<file path="src/rtl/ntt_twiddle_multiplier.sv">
`timescale 1ns/1ps
// Iterative shift-add multiplier: coefficient x twiddle, full 2*COEFF_W-bit product, index tag carried along.
// Latency: accept edge t -> out_valid high after edge t+COEFF_W (first sampled at edge t+COEFF_W+1); one op in flight.
// Backpressure: in_ready only while idle; the product and tag are held in registers until out_ready.
module ntt_twiddle_multiplier #(
    parameter int COEFF_W = 8,
    parameter int PRIME   = 101,
    parameter int IDX_W   = 8
) (
    input  logic                   clk,
    input  logic                   rst,
    input  logic                   in_valid,
    output logic                   in_ready,
    input  logic [COEFF_W-1:0]     in_coeff,
    input  logic [COEFF_W-1:0]     in_twiddle,
    input  logic [IDX_W-1:0]       in_idx,
    output logic                   out_valid,
    input  logic                   out_ready,
    output logic [2*COEFF_W-1:0]   out_product,
    output logic [IDX_W-1:0]       out_idx,
    output logic                   range_err,
    input  logic                   clr_err
);

    localparam int PW    = 2 * COEFF_W;
    localparam int CNT_W = (COEFF_W > 1) ? $clog2(COEFF_W) : 1;
    localparam logic [CNT_W-1:0] CNT_ONE  = CNT_W'(1);
    localparam logic [CNT_W-1:0] CNT_LAST = CNT_W'(COEFF_W - 1);
    localparam logic [31:0]      PRIME_U  = 32'(PRIME);

    localparam logic [1:0] ST_IDLE = 2'd0;
    localparam logic [1:0] ST_BUSY = 2'd1;
    localparam logic [1:0] ST_DONE = 2'd2;

    logic [1:0]         state_q, state_d;
    logic [PW-1:0]      a_sh_q, a_sh_d;
    logic [COEFF_W-1:0] w_sh_q, w_sh_d;
    logic [IDX_W-1:0]   idx_q, idx_d;
    logic [PW-1:0]      acc_q, acc_d;
    logic [CNT_W-1:0]   cnt_q, cnt_d;
    logic [PW-1:0]      prod_q, prod_d;
    logic [IDX_W-1:0]   oidx_q, oidx_d;
    logic               err_q, err_d;

    logic [PW-1:0]      acc_nxt;
    logic               err_set;
    logic               out_of_range;

    // Operand range check against the modulus; only acted on at accept.
    assign out_of_range = (32'(in_coeff) >= PRIME_U) || (32'(in_twiddle) >= PRIME_U);

    // Next-state: capture in IDLE, one shift-add step per BUSY cycle, hold in DONE until taken.
    always_comb begin
        state_d = state_q;
        a_sh_d  = a_sh_q;
        w_sh_d  = w_sh_q;
        idx_d   = idx_q;
        acc_d   = acc_q;
        cnt_d   = cnt_q;
        prod_d  = prod_q;
        oidx_d  = oidx_q;
        err_set = 1'b0;
        acc_nxt = acc_q + (w_sh_q[0] ? a_sh_q : '0);
        case (state_q)
            ST_IDLE: begin
                if (in_valid) begin
                    a_sh_d  = {{COEFF_W{1'b0}}, in_coeff};
                    w_sh_d  = in_twiddle;
                    idx_d   = in_idx;
                    acc_d   = '0;
                    cnt_d   = '0;
                    err_set = out_of_range;
                    state_d = ST_BUSY;
                end
            end
            ST_BUSY: begin
                // Fixed COEFF_W steps, no early exit when the multiplier runs out of ones.
                acc_d  = acc_nxt;
                a_sh_d = a_sh_q << 1;
                w_sh_d = w_sh_q >> 1;
                cnt_d  = cnt_q + CNT_ONE;
                if (cnt_q == CNT_LAST) begin
                    prod_d  = acc_nxt;
                    oidx_d  = idx_q;
                    state_d = ST_DONE;
                end
            end
            ST_DONE: begin
                if (out_ready) begin
                    state_d = ST_IDLE;
                end
            end
            default: state_d = ST_IDLE;
        endcase
        // Sticky error: a new violation beats a simultaneous clear.
        if (err_set) begin
            err_d = 1'b1;
        end else if (clr_err) begin
            err_d = 1'b0;
        end else begin
            err_d = err_q;
        end
    end

    // State and datapath registers, all cleared by the asynchronous reset.
    always_ff @(posedge clk or negedge rst) begin
        if (!rst) begin
            state_q <= ST_IDLE;
            a_sh_q  <= '0;
            w_sh_q  <= '0;
            idx_q   <= '0;
            acc_q   <= '0;
            cnt_q   <= '0;
            prod_q  <= '0;
            oidx_q  <= '0;
            err_q   <= 1'b0;
        end else begin
            state_q <= state_d;
            a_sh_q  <= a_sh_d;
            w_sh_q  <= w_sh_d;
            idx_q   <= idx_d;
            acc_q   <= acc_d;
            cnt_q   <= cnt_d;
            prod_q  <= prod_d;
            oidx_q  <= oidx_d;
            err_q   <= err_d;
        end
    end

    // Outputs come straight from registers or a decode of the state register.
    assign in_ready    = (state_q == ST_IDLE);
    assign out_valid   = (state_q == ST_DONE);
    assign out_product = prod_q;
    assign out_idx     = oidx_q;
    assign range_err   = err_q;

endmodule

</file>
<file path="config.mk">
export PLATFORM = ihp-sg13g2
export DESIGN_NAME = ntt_twiddle_multiplier
export DESIGN_NICKNAME = d
export VERILOG_FILES = /design/src/rtl/ntt_twiddle_multiplier.sv
export SDC_FILE = /design/constraint.sdc
export NUM_CORES = 1
export LEC_CHECK = 0
export ABC_AREA = 1
export ABC_CLOCK_PERIOD_IN_PS = 4400
export BUFFER_PORTS_ARGS = -buffer_cell sg13g2_buf_2
export CORE_ASPECT_RATIO = 1.2
export CORE_MARGIN = 17
export CORE_UTILIZATION = 55
export CTS_BUF_LIST = sg13g2_buf_8
export DETAILED_ROUTE_END_ITERATION = 6
export GPL_TIMING_DRIVEN = 0
export HOLD_SLACK_MARGIN = 0.02
export PLACE_DENSITY = 0.77
export REMOVE_ABC_BUFFERS = 1
export SYNTH_ARGS = -nofsm -noshare
export SYNTH_HDL_FRONTEND = slang
export SYNTH_SLANG_ARGS = --single-unit
export TNS_END_PERCENT = 30
</file>
<file path="constraint.sdc">
create_clock -name clk -period 4.4 [get_ports clk]
set_clock_uncertainty 0.15 [all_clocks]
set_input_delay 0.44 -clock clk [delete_from_list [all_inputs] [get_ports clk]]
set_output_delay 0.44 -clock clk [all_outputs]
set_load 0.01 [all_outputs]
</file>
After elaboration in Yosys (flattened, before gate mapping)
Index checks and enable logic that the tools add are counted.
- flip-flop bits (word level): 78
- bits of input ports: 29
- output and inout port bits: 27
- logic and storage cells: 44
- add/subtract/negate cells: 2
- magnitude comparators: 2
- eq/ne operators: 6
- mux-type cells: 17
- reduce and logical (&&, ||, !) cells: 8
- operators with widths (operator ; number):
    $pmux 16 s2 ; 2
    $mux 16 ; 3
    $add 16x16->16 ; 1
    $ge 8x7->1 const B ; 2
    $pmux 8 s2 ; 1
    $mux 8 ; 1
    $mux 2 ; 3
    $pmux 2 s3 ; 1
    $pmux 3 s2 ; 1
    $reduce_and 2->1 ; 3
    $mux 1 ; 4
    $ne 2x2->1 const B ; 2
    $reduce_bool 2->1 ; 2
    $add 3x1->3 const B ; 1
    $eq 3x3->1 const B ; 1
    $mux 3 ; 1
    $reduce_and 3->1 ; 1
    $eq 2x1->1 const B ; 1
    $eq 2x2->1 const B ; 1
    $logic_not 2->1 ; 1
    $ne 2x1->1 const B ; 1
    $logic_or 1x1->1 ; 1

Depth between registers and ports, before layout
Gate-level depths: netlist of the first run.
- depth in word-level cells: 5
- gate-level depth with buffers: 24
- mapped depth without buffers: 23

Least setup slack after synthesis of the first run
No wires, ideal clock.
- kind: flip-flop to flip-flop
- start: reg w_sh_q[0]
- end: reg prod_q[15] (netlist: out_product[15])
- setup time: 0.118 ns
- data arrival time: 1.563 ns
- path slack: 2.569 ns
- stages on the path, launching flop included: 24
- path buffers: 1
- period minus slack after synthesis: 1.831 ns
- cell sequence: dfrbpq_1 > buf_8 > nand3_1 > o21ai_1 > nand2_1 > nand2_2 > nand2_2 > nand2_2 > nand2_2 > nand2_2 > nand2_2 > nand3_1 > nand3_1 > nand2_1 > nand3_1 > nand2_2 > nand2_2 > nand2_2 > nand2_2 > nand2_2 > nand3_1 > nand2_2 > nand2_1 > nand2_1
- cells in the longest elaborated chain, start to end: 2
- RTL lines (item ; line ; source):
    from (decl) ; 37 ; logic [COEFF_W-1:0] w_sh_q, w_sh_d;
    from (signal assigned) ; 120 ; w_sh_q <= w_sh_d;
    $mux 16 ; 63 ; acc_nxt = acc_q + (w_sh_q[0] ? a_sh_q : '0);
    $add 16x16->16 ; 63 ;
    to (signal assigned) ; 124 ; prod_q <= prod_d;
    to (decl) ; 41 ; logic [PW-1:0] prod_q, prod_d;
No other way between the ends.
A chain may end at the register's enable or synchronous reset.

Worst setup path after layout of the first run
- start: reg w_sh_q[0]
- end: reg acc_q[15]
- cells in the longest elaborated chain, start to end: 3
- RTL lines (item ; line ; source):
    $mux 16 ; 63 ;
    $add 16x16->16 ; 63 ;
    $pmux 16 s2 ; 64 ; case (state_q)
    to (signal assigned) ; 112 ; acc_q <= '0;
    to (signal assigned) ; 122 ; acc_q <= acc_d;
    to (decl) ; 39 ; logic [PW-1:0] acc_q, acc_d;
No other way between the ends.

==> results of run 1 <==
[final cells by class]
class,instances,area (µm²),share of cell area
Inverter,44,241.3,0.02987
Clock buffer,17,401.0,0.04964
Multi-Input combinational cell,311,2749,0.3403
Timing Repair Buffer,104,854.6,0.1058
Clock inverter,2,10.89,0.001348
Sequential cell,78,3821,0.4730
[worst max-delay path: cells and delay by family, from the launching register on]
family,cells,cell delay (ps)
simple gates,21,1460
buf+inv,2,380
flops,1,170
compound gates,1,200
[cells in the mapped netlist]
cell       n  area share
buf_2      1      0.0013
xnor2_1    9       0.019
nor3_1     8       0.010
nand3b_1   1      0.0018
and2_1     1      0.0013
nor2b_2    3      0.0055
nand2b_1  18       0.023
xor2_1     5       0.010
or2_1      1      0.0013
nand3_1   17       0.022
dfrbpq_1  78        0.55
nor2b_1    7      0.0091
nor2_1    34       0.035
buf_4      1      0.0021
inv_2      1      0.0010
buf_8      1      0.0034
mux2_1     1      0.0026
o21ai_1   68       0.088
and3_1     1      0.0018
nand2_2   17       0.026
buf_1     18       0.019
inv_1     43       0.033
nand2_1   80       0.083
a21oi_1   40       0.052
[path summary, 6_finish.rpt]
kind	start	endpoint	slack [ps]
max	w_sh_q[0]	acc_q[15]	1920
max in group asynchronous	rst	acc_q[13]	3040
min in group asynchronous	rst	w_sh_q[7]	400
max reg2reg	w_sh_q[0]	acc_q[15]	1920
min reg2reg	out_product[13]	out_product[13]	130
min	out_product[13]	out_product[13]	130
[stage by stage]
| stage | area, µm² | worst slack [ps] |
|---|---|---|
| 2_1_floorplan | 6811 | 1787 |
| 4_1_cts | 8078 | 1924 |
| 5_1_grt | 8078 | 1621 |
| 3_5_place_dp | 7666 | 1958 |
| 3_3_place_gp | 7310 | 787.2 |
| 6_report | 8078 | 1918 |
[sequential cells by signal, summed over array words and instances, names as in the netlist]
signal / count
range_err: 1
a_sh_q: 16
w_sh_q: 8
idx_q: 8
out_product: 16
cnt_q: 3
acc_q: 16
out_idx: 8
state_q: 2
[metal layers]
metal | vias up | wire length, µm | track usage
Metal1 | 1726 | - | -
Metal2 | 1476 | 7228 | 0.2442
Metal3 | 75 | 5190 | 0.1179
Metal4 | 0 | 479 | 0.0008969
Metal5 | - | 0 | 0
[kinds of logic after synthesis]
family,count (synthesis)
AO/OA/AOI/OAI,108
XOR/XNOR,14
buffers and inverters,65
flip-flops,78
multiplexers,1
AND/OR/NAND/NOR,188
[power groups by stage]
stage	Sequential, mW	Combinational, mW	Clock, mW
5_1_grt	1.53	1.12	0.493
6_report	1.51	0.988	0.460
2_1_floorplan	1.52	0.651	0
3_3_place_gp	1.52	0.884	0
4_1_cts	1.51	0.989	0.466
3_5_place_dp	1.52	0.982	0
==> results_dict.tcl, run 1 <==
set metrics [dict create \
    power_leakage_nw 310.5 \
    irDropWorstVdd_mv 2.547 \
    dp.cells 537 \
    finalCriticalPeriod_ps 2482 \
    routedWlPerCell_um 23.20 \
    start_util 0.5651 \
    failed_checks "max-fanout violations" \
    row_count 32 \
    place_hpwl_um 9893 \
    diodes 0 \
    grt_setup_unrepaired "no" \
    ys_warn_count 1 \
    hold_path.class "reg2reg" \
    worstMarginPinSlew_ps 262.9 \
    synthMuxAreaShare 0.002596 \
    end_kind "flop" \
    area_delta_synth_final_pct 15.58 \
    hold_path_depth 2 \
    whs_ps 134.2 \
    intPower_mw 2.080 \
    coreArea_um2 12370 \
    cp.required_ps 4360 \
    antenna_found_initial 0 \
    cts_max_path_buffers 2 \
    cts_hold_buf 0 \
    max_slew_margin 0.8951 \
    switching_share 0.2970 \
    port_buffers 55 \
    num_io_pins 56 \
    routed_wl_um 12900 \
    die_h_um 157.5 \
    num-fill-cells 656 \
    layout_common_cells "80 x nand2_1, 78 x dfrbpq_1, 68 x o21ai_1, 55 x buf_2, 49 x buf_1" \
    synthSimpleGateAreaFrac 0.2214 \
    n_tap_cell 0 \
    routed_via_density 5.894 \
    p_per_area_nw_per_um2 366.3 \
    yosys_register_bits 78 \
    drv_slew 0 \
    setup_viol 0 \
    ant_nets 0 \
    drv_cap 0 \
    fmax_mhz 402.9 \
    root_buffer "buf_8" \
    drv_fanout 1 \
    place.gp.congestion 0.5143 \
    synth_xor_area_frac 0.02908 \
    crit_type "reg2reg" \
    synth_area_um2 6989 \
    grt_pass1_vias 3382 \
    finalNonFillerCells 556 \
    drtIter0Drc 267 \
    fp.dieW_um 136.9 \
    p_comb_frac 0.334 \
    die_area_um2 21560 \
    outcome "complete, but fails checks" \
    grt_max_degree 17 \
    track_usage 0.08587 \
    path_clk_slew_ps 30 \
    reg2reg_depth 24 \
    drive_gt1_frac 0.1673 \
    cts_setup_buffers 0 \
    path_cells "buf_1, buf_1, nand3_1, o21ai_1, nand2_1, nand2_2, nand2_2, nand2_2, nand2_2, nand2_2, nand2_2, nand3_1, nand3_1, nand2_1, nand3_1, nand2_2, nand2_2, nand2_2, nand2_2, nand2_2, nand3_1, nand2_2, nand2_1, nand2_1" \
    drc_errors 0 \
    syn-instance-count 454 \
    seq_area_frac_synth 0.5467 \
    syn_avg_cell_area_um2 15.39 \
    clock_latency_ps 230 \
    final.period_utilization 0.5641 \
    layout_commonest_cell "nand2_1" \
    crit_fanout 8 \
    pwr-share-clk 0.156 \
    synth_compound_area_frac 0.1402 \
    tns_ps 0 \
    cp_common_cell "nand2_2" \
    final_nets 585 \
    cts_sinks 78 \
    cp.arrival_ps 2440 \
    htreeDepth 4 \
    vias 3277 \
    slowest_stage "nand3_1" \
    cts_tree "done" \
    critPathMaxStageDelay_ps 220 \
    p_switching_mw 0.8790 \
    synth_comb_area_leader "simple AND/OR/NAND/NOR gates" \
    grt_pass1_wl_um 20640 \
    synth_cell_types 24 \
    startpoint_type "flop" \
    cts_buffers 17 \
    final_hold_viol_count 0 \
    dr.pass1.iters 4 \
    power.total_mw 2.959 \
    final_core_util 0.6532 \
    grt.overflow.total 0 \
    cts_resized 0 \
    seqPwrFrac 0.511 \
]
Note: power is estimated with default switching activity, not from simulation.
==> run 2, diff against run 1 <==
Settings changed: ABC_CLOCK_PERIOD_IN_PS 4400 to 2580.
Clock period 4.4 ns to 2.58 ns, I/O delays scaled along.
==> run 2 against run 1 <==
  * The run still ends with max-fanout violations unresolved
  * Via count grew 1.3%
  * Largest power group unchanged
  * Non-clock buffer count is 1 higher
  * Core utilization is 0.12 points higher
  * Clock power up 71%
  * Final cell count up 0.18%
  * Cell area grew 0.18%
  * Routed wire length decreased by 0.18%
  * Register-to-register slack worse by 1700 ps
  * Critical path type unchanged
  * Count of clock-buffer cells in the layout is the same
  * Global-route usage unchanged
  * Maximum frequency up 7.3%
==> results_dict.tcl, run 2 (same netlist as run 1, synthesis figures left out) <==
set metrics [dict create \
    startpoint_type "flop" \
    crit_fanout 8 \
    drc_errors 0 \
    intPower_mw 3.550 \
    hold_path.class "in2reg" \
    num-fill-cells 655 \
    p_per_area_nw_per_um2 624.3 \
    port_buffers 55 \
    power.total_mw 5.052 \
    grt.overflow.total 0 \
    final_nets 586 \
    drive_gt1_frac 0.1688 \
    track_usage 0.08587 \
    end_kind "flop" \
    seq_area_um2 3821 \
    layout_common_cells "80 x nand2_1, 78 x dfrbpq_1, 68 x o21ai_1, 55 x buf_2, 49 x buf_1" \
    final.period_utilization 0.8967 \
    root_buffer "buf_8" \
    setup_viol 0 \
    failed_checks "max-fanout violations" \
    cts_sinks 78 \
    dr.pass1.iters 4 \
    fmax_mhz 432.2 \
    multi_input_area_um2 2749 \
    switching_share 0.2972 \
    p_switching_mw 1.502 \
    outcome "complete, but fails checks" \
    cts_hold_buf 0 \
    drv_slew 0 \
    grt_pass1_vias 3382 \
    path_clk_slew_ps 30 \
    drtIter0Drc 229 \
    crit_family "simple AND/OR/NAND/NOR gates" \
    coreArea_um2 12370 \
    place.gp.congestion 0.5143 \
    p_comb_frac 0.333 \
    die_area_um2 21560 \
    clock_latency_ps 230 \
    n_tap_cell 0 \
    antenna_found_initial 0 \
    ant_nets 0 \
    max_slew_margin 0.8943 \
    drv_cap 0 \
    start_util 0.5651 \
    grt_setup_unrepaired "no" \
    irDropWorstVdd_mv 4.342 \
    cp_common_cell "nand2_2" \
    vias 3318 \
    critPathMaxStageDelay_ps 280 \
    diodes 0 \
    cts_buffers 17 \
    seqPwrFrac 0.512 \
    cts_tree "done" \
    final_core_util 0.6543 \
    pwr-share-clk 0.155 \
    cp.required_ps 2540 \
    worstMarginPinSlew_ps 265.0 \
    area_delta_synth_final_pct 15.78 \
    routed_wl_um 12880 \
    place_ws_ps 137.7 \
    path_cells "buf_4, nand3_1, o21ai_1, nand2_1, nand2_2, nand2_2, nand2_2, nand2_2, nand2_2, nand2_2, nand3_1, nand3_1, nand2_1, nand3_1, nand2_2, nand2_2, nand2_2, nand2_2, nand2_2, nand3_1, nand2_2, nand2_1, nand2_1" \
    fp.dieW_um 136.9 \
    die_h_um 157.5 \
    grt_max_degree 17 \
    crit_type "reg2reg" \
    cts_max_path_buffers 2 \
    drv_fanout 1 \
    routed_via_density 5.957 \
    final_hold_viol_count 0 \
    row_count 32 \
    grt_pass1_wl_um 20640 \
    htreeDepth 4 \
    slowest_stage "dfrbpq_1" \
    finalCriticalPeriod_ps 2314 \
    num_io_pins 56 \
    routedWlPerCell_um 23.11 \
    power_leakage_nw 309.6 \
    layout_commonest_cell "nand2_1" \
    path_buf_inv 1 \
    worst_slack_ps 266.4 \
    cp.arrival_ps 2270 \
    place_hpwl_um 9893 \
]
[run 2: changes by cell type in the layout (fill, tap and decap cells not counted)]
cell,previous run,this run
buf_4,0,1
[run 2: tightest hold or removal path, stage by stage]
cell and delay (ps):
buf_2 50, nor2_1 30, a21oi_1 30
[run 2: final timing paths]
kind | start | to | slack (ps) | depth (start not counted)
hold / removal | in_idx[2] | idx_q[2] | 60 | 3
min in group asynchronous | rst | w_sh_q[7] | 220 | 2
setup reg to reg | w_sh_q[0] | acc_q[15] | 270 | 23
setup / recovery | w_sh_q[0] | acc_q[15] | 270 | 23
max in group asynchronous | rst | acc_q[13] | 1400 | 4
hold reg to reg | out_product[13] | out_product[13] | 130 | 2
[run 2: layer usage]
metal   global-route usage  vias up  routed length, µm
Metal1                   -     1731                  -
Metal2              0.2442     1508               7250
Metal3              0.1179       79               5171
Metal4           0.0008969        0                453
Metal5                   0        -                  0
[run 2: per-stage QoR]
step / hold slack (ps) / cell area, µm² / setup TNS (ps) / instances
3_5_place_dp: 130.0 / 7666 / 0 / 537
5_1_grt: 44.66 / 8092 / 0 / 557
4_1_cts: 48.15 / 8078 / 0 / 556
6_report: 58.12 / 8092 / 0 / 557
3_3_place_gp: 126.4 / 7310 / -28100 / 488
2_1_floorplan: 117.9 / 6811 / -72.03 / 433
[run 2: area by class of cell]
| class | instances | area share |
|---|---|---|
| Clock buffer | 17 | 0.04955 |
| Clock inverter | 2 | 0.001345 |
| Multi-Input combinational cell | 311 | 0.3397 |
| Inverter | 44 | 0.02982 |
| Timing Repair Buffer | 105 | 0.1074 |
| Sequential cell | 78 | 0.4722 |
[run 2: power groups by stage]
stage               Combinational [mW]  Sequential (mW)  Clock [mW]
detailed placement                1.68             2.59           0
floorplan                         1.11             2.60           0
global route                      1.89             2.63       0.841
global placement                  1.51             2.60           0
finish                            1.68             2.59       0.785
CTS                               1.69             2.58       0.795
[run 2: timing repair]
action | CTS | global route
setup buffers | 0 | 2
resized for setup | 0 | 2
endpoints found under the setup margin | 0 | 8
==> run 3, diff against run 2 <==
Settings changed: ABC_CLOCK_PERIOD_IN_PS 2580 to 2700.
Clock period 2.58 ns to 2.7 ns, I/O delays scaled along.
==> run 3 against run 2 <==
  * The run still ends with max-fanout violations unresolved
  * Non-clock buffer count grew 1
  * Critical path type unchanged
  * Via count shrank 0.15%
  * First-iteration DRC count shrank 3.9%
==> results_dict.tcl, run 3 (same netlist as run 1, synthesis figures left out) <==
set metrics [dict create \
    outcome "complete, but fails checks" \
    failed_checks "max-fanout violations" \
    irDropWorstVdd_mv 4.155 \
    place.gp.congestion 0.5143 \
    worst_slack_ps 303.8 \
    drive_gt1_frac 0.1685 \
    end_kind "flop" \
    grt_setup_unrepaired "no" \
    multi_input_area_um2 2749 \
    reg2reg_slack_ps 300 \
    worstMarginPinSlew_ps 260.5 \
    reg2reg_depth 24 \
    grt.overflow.total 0 \
    routedWlPerCell_um 23.09 \
    drv_cap 0 \
    fmax_mhz 417.3 \
    cts_tree "done" \
    max_slew_margin 0.8961 \
    crit_type "reg2reg" \
    power_leakage_nw 309.2 \
    root_buffer "buf_8" \
    grt_pass1_vias 3382 \
    routed_via_density 5.937 \
    dr.pass1.iters 4 \
    final_hold_viol_count 0 \
    die_h_um 157.5 \
    clock_latency_ps 230 \
    final_nets 587 \
    coreArea_um2 12370 \
    grt_pass1_wl_um 20640 \
    crit_fanout 8 \
    num_io_pins 56 \
    drtIter0Drc 220 \
    cts_max_path_buffers 2 \
    hold_path_depth 3 \
    layout_common_cells "80 x nand2_1, 78 x dfrbpq_1, 68 x o21ai_1, 56 x buf_2, 50 x buf_1" \
    track_usage 0.08587 \
    die_area_um2 21560 \
    area_delta_synth_final_pct 15.81 \
    cts_sinks 78 \
    min_to "idx_q[2]" \
    finalNonFillerCells 558 \
    diodes 0 \
    cp.required_ps 2660 \
    cts_buffers 17 \
    startpoint_type "flop" \
    drc_errors 0 \
    dp.cells 537 \
    placed_area_um2 7666 \
    ant_nets 0 \
    hold_path.class "in2reg" \
    vias 3313 \
    fp.dieW_um 136.9 \
    stdcell_area_um2 8094 \
    power.total_mw 4.825 \
    antenna_found_initial 0 \
    finalCriticalPeriod_ps 2396 \
    grt_max_degree 17 \
    row_count 32 \
    crit-reg2reg-capture "acc_q[15]" \
    port_buffers 55 \
    start_util 0.5651 \
    setup_viol 0 \
    min_from "in_idx[2]" \
    num-fill-cells 656 \
    n_tap_cell 0 \
    final.period_utilization 0.8875 \
    p_per_area_nw_per_um2 596.2 \
    layout_commonest_cell "nand2_1" \
    path_clk_slew_ps 30 \
    seq_area_um2 3821 \
    drv_slew 0 \
    cp.arrival_ps 2350 \
    place_ws_ps 257.7 \
    htreeDepth 4 \
    place_hpwl_um 9893 \
    drv_fanout 1 \
    timing.rr.start "w_sh_q[0]" \
    routed_wl_um 12890 \
    whs_ps 68.24 \
]
[run 3: cell types whose count changed in the layout (fill, tap and decap cells not counted), sizes merged]
| cell | change |
|---|---|
| buf | +1 |
[run 3: per-layer routing]
layer	vias to the layer above	wire length, µm	GRT usage
Metal4	7	470	0.0008969
Metal5	-	46	0
Metal3	84	5125	0.1179
Metal2	1488	7243	0.2442
Metal1	1734	-	-
[run 3: how the worst max path moves through the flow]
stage	depth (start not counted)	slack, ps	start	to
2_1_floorplan	6	90	state_q[0]	out_product[12]
3_3_place_gp	6	-910	state_q[0]	out_product[12]
3_5_place_dp	24	260	w_sh_q[0]	acc_q[15]
4_1_cts	24	220	w_sh_q[0]	acc_q[15]
5_1_grt	25	70	w_sh_q[0]	acc_q[15]
6_report	24	300	w_sh_q[0]	acc_q[15]
[run 3: stage by stage]
step | utilization | TNS [ps]
finish | 0.6545 | 0
global route | 0.6545 | 0
CTS | 0.6532 | 0
detailed placement | 0.6199 | 0
global placement | 0.5911 | -22910
floorplan | - | 0
[run 3: area by class of cell]
cell class                      instances  share of cell area
Timing Repair Buffer                  106              0.1076
Multi-Input combinational cell        311              0.3396
Inverter                               44             0.02981
Sequential cell                        78              0.4721
Clock inverter                          2            0.001345
Clock buffer                           17             0.04954
[run 3: critical path: stages, from the launching register on]
cell	delay [ps]
dfrbpq_1	170
buf_1	170
buf_2	180
nand3_1	180
o21ai_1	190
nand2_1	100
nand2_2	60
nand2_2	60
nand2_2	50
nand2_2	50
nand2_2	40
nand2_2	50
nand3_1	50
nand3_1	120
nand2_1	80
nand3_1	110
nand2_2	60
nand2_2	50
nand2_2	40
nand2_2	50
nand2_2	40
nand3_1	80
nand2_2	50
nand2_1	50
nand2_1	40
[run 3: power breakdown]
| part | internal [mW] | switching, mW |
|---|---|---|
| combinational | 0.631 | 0.981 |
| clock | 0.459 | 0.290 |
| sequential | 2.30 | 0.162 |
| total | 3.39 | 1.43 |
[run 3: timing repair]
item	in CTS	in global routing
hold buffers	0	0
gates resized for setup	0	1
hold endpoints to repair	0	0
setup buffers	0	2
endpoints found under the setup margin	0	4
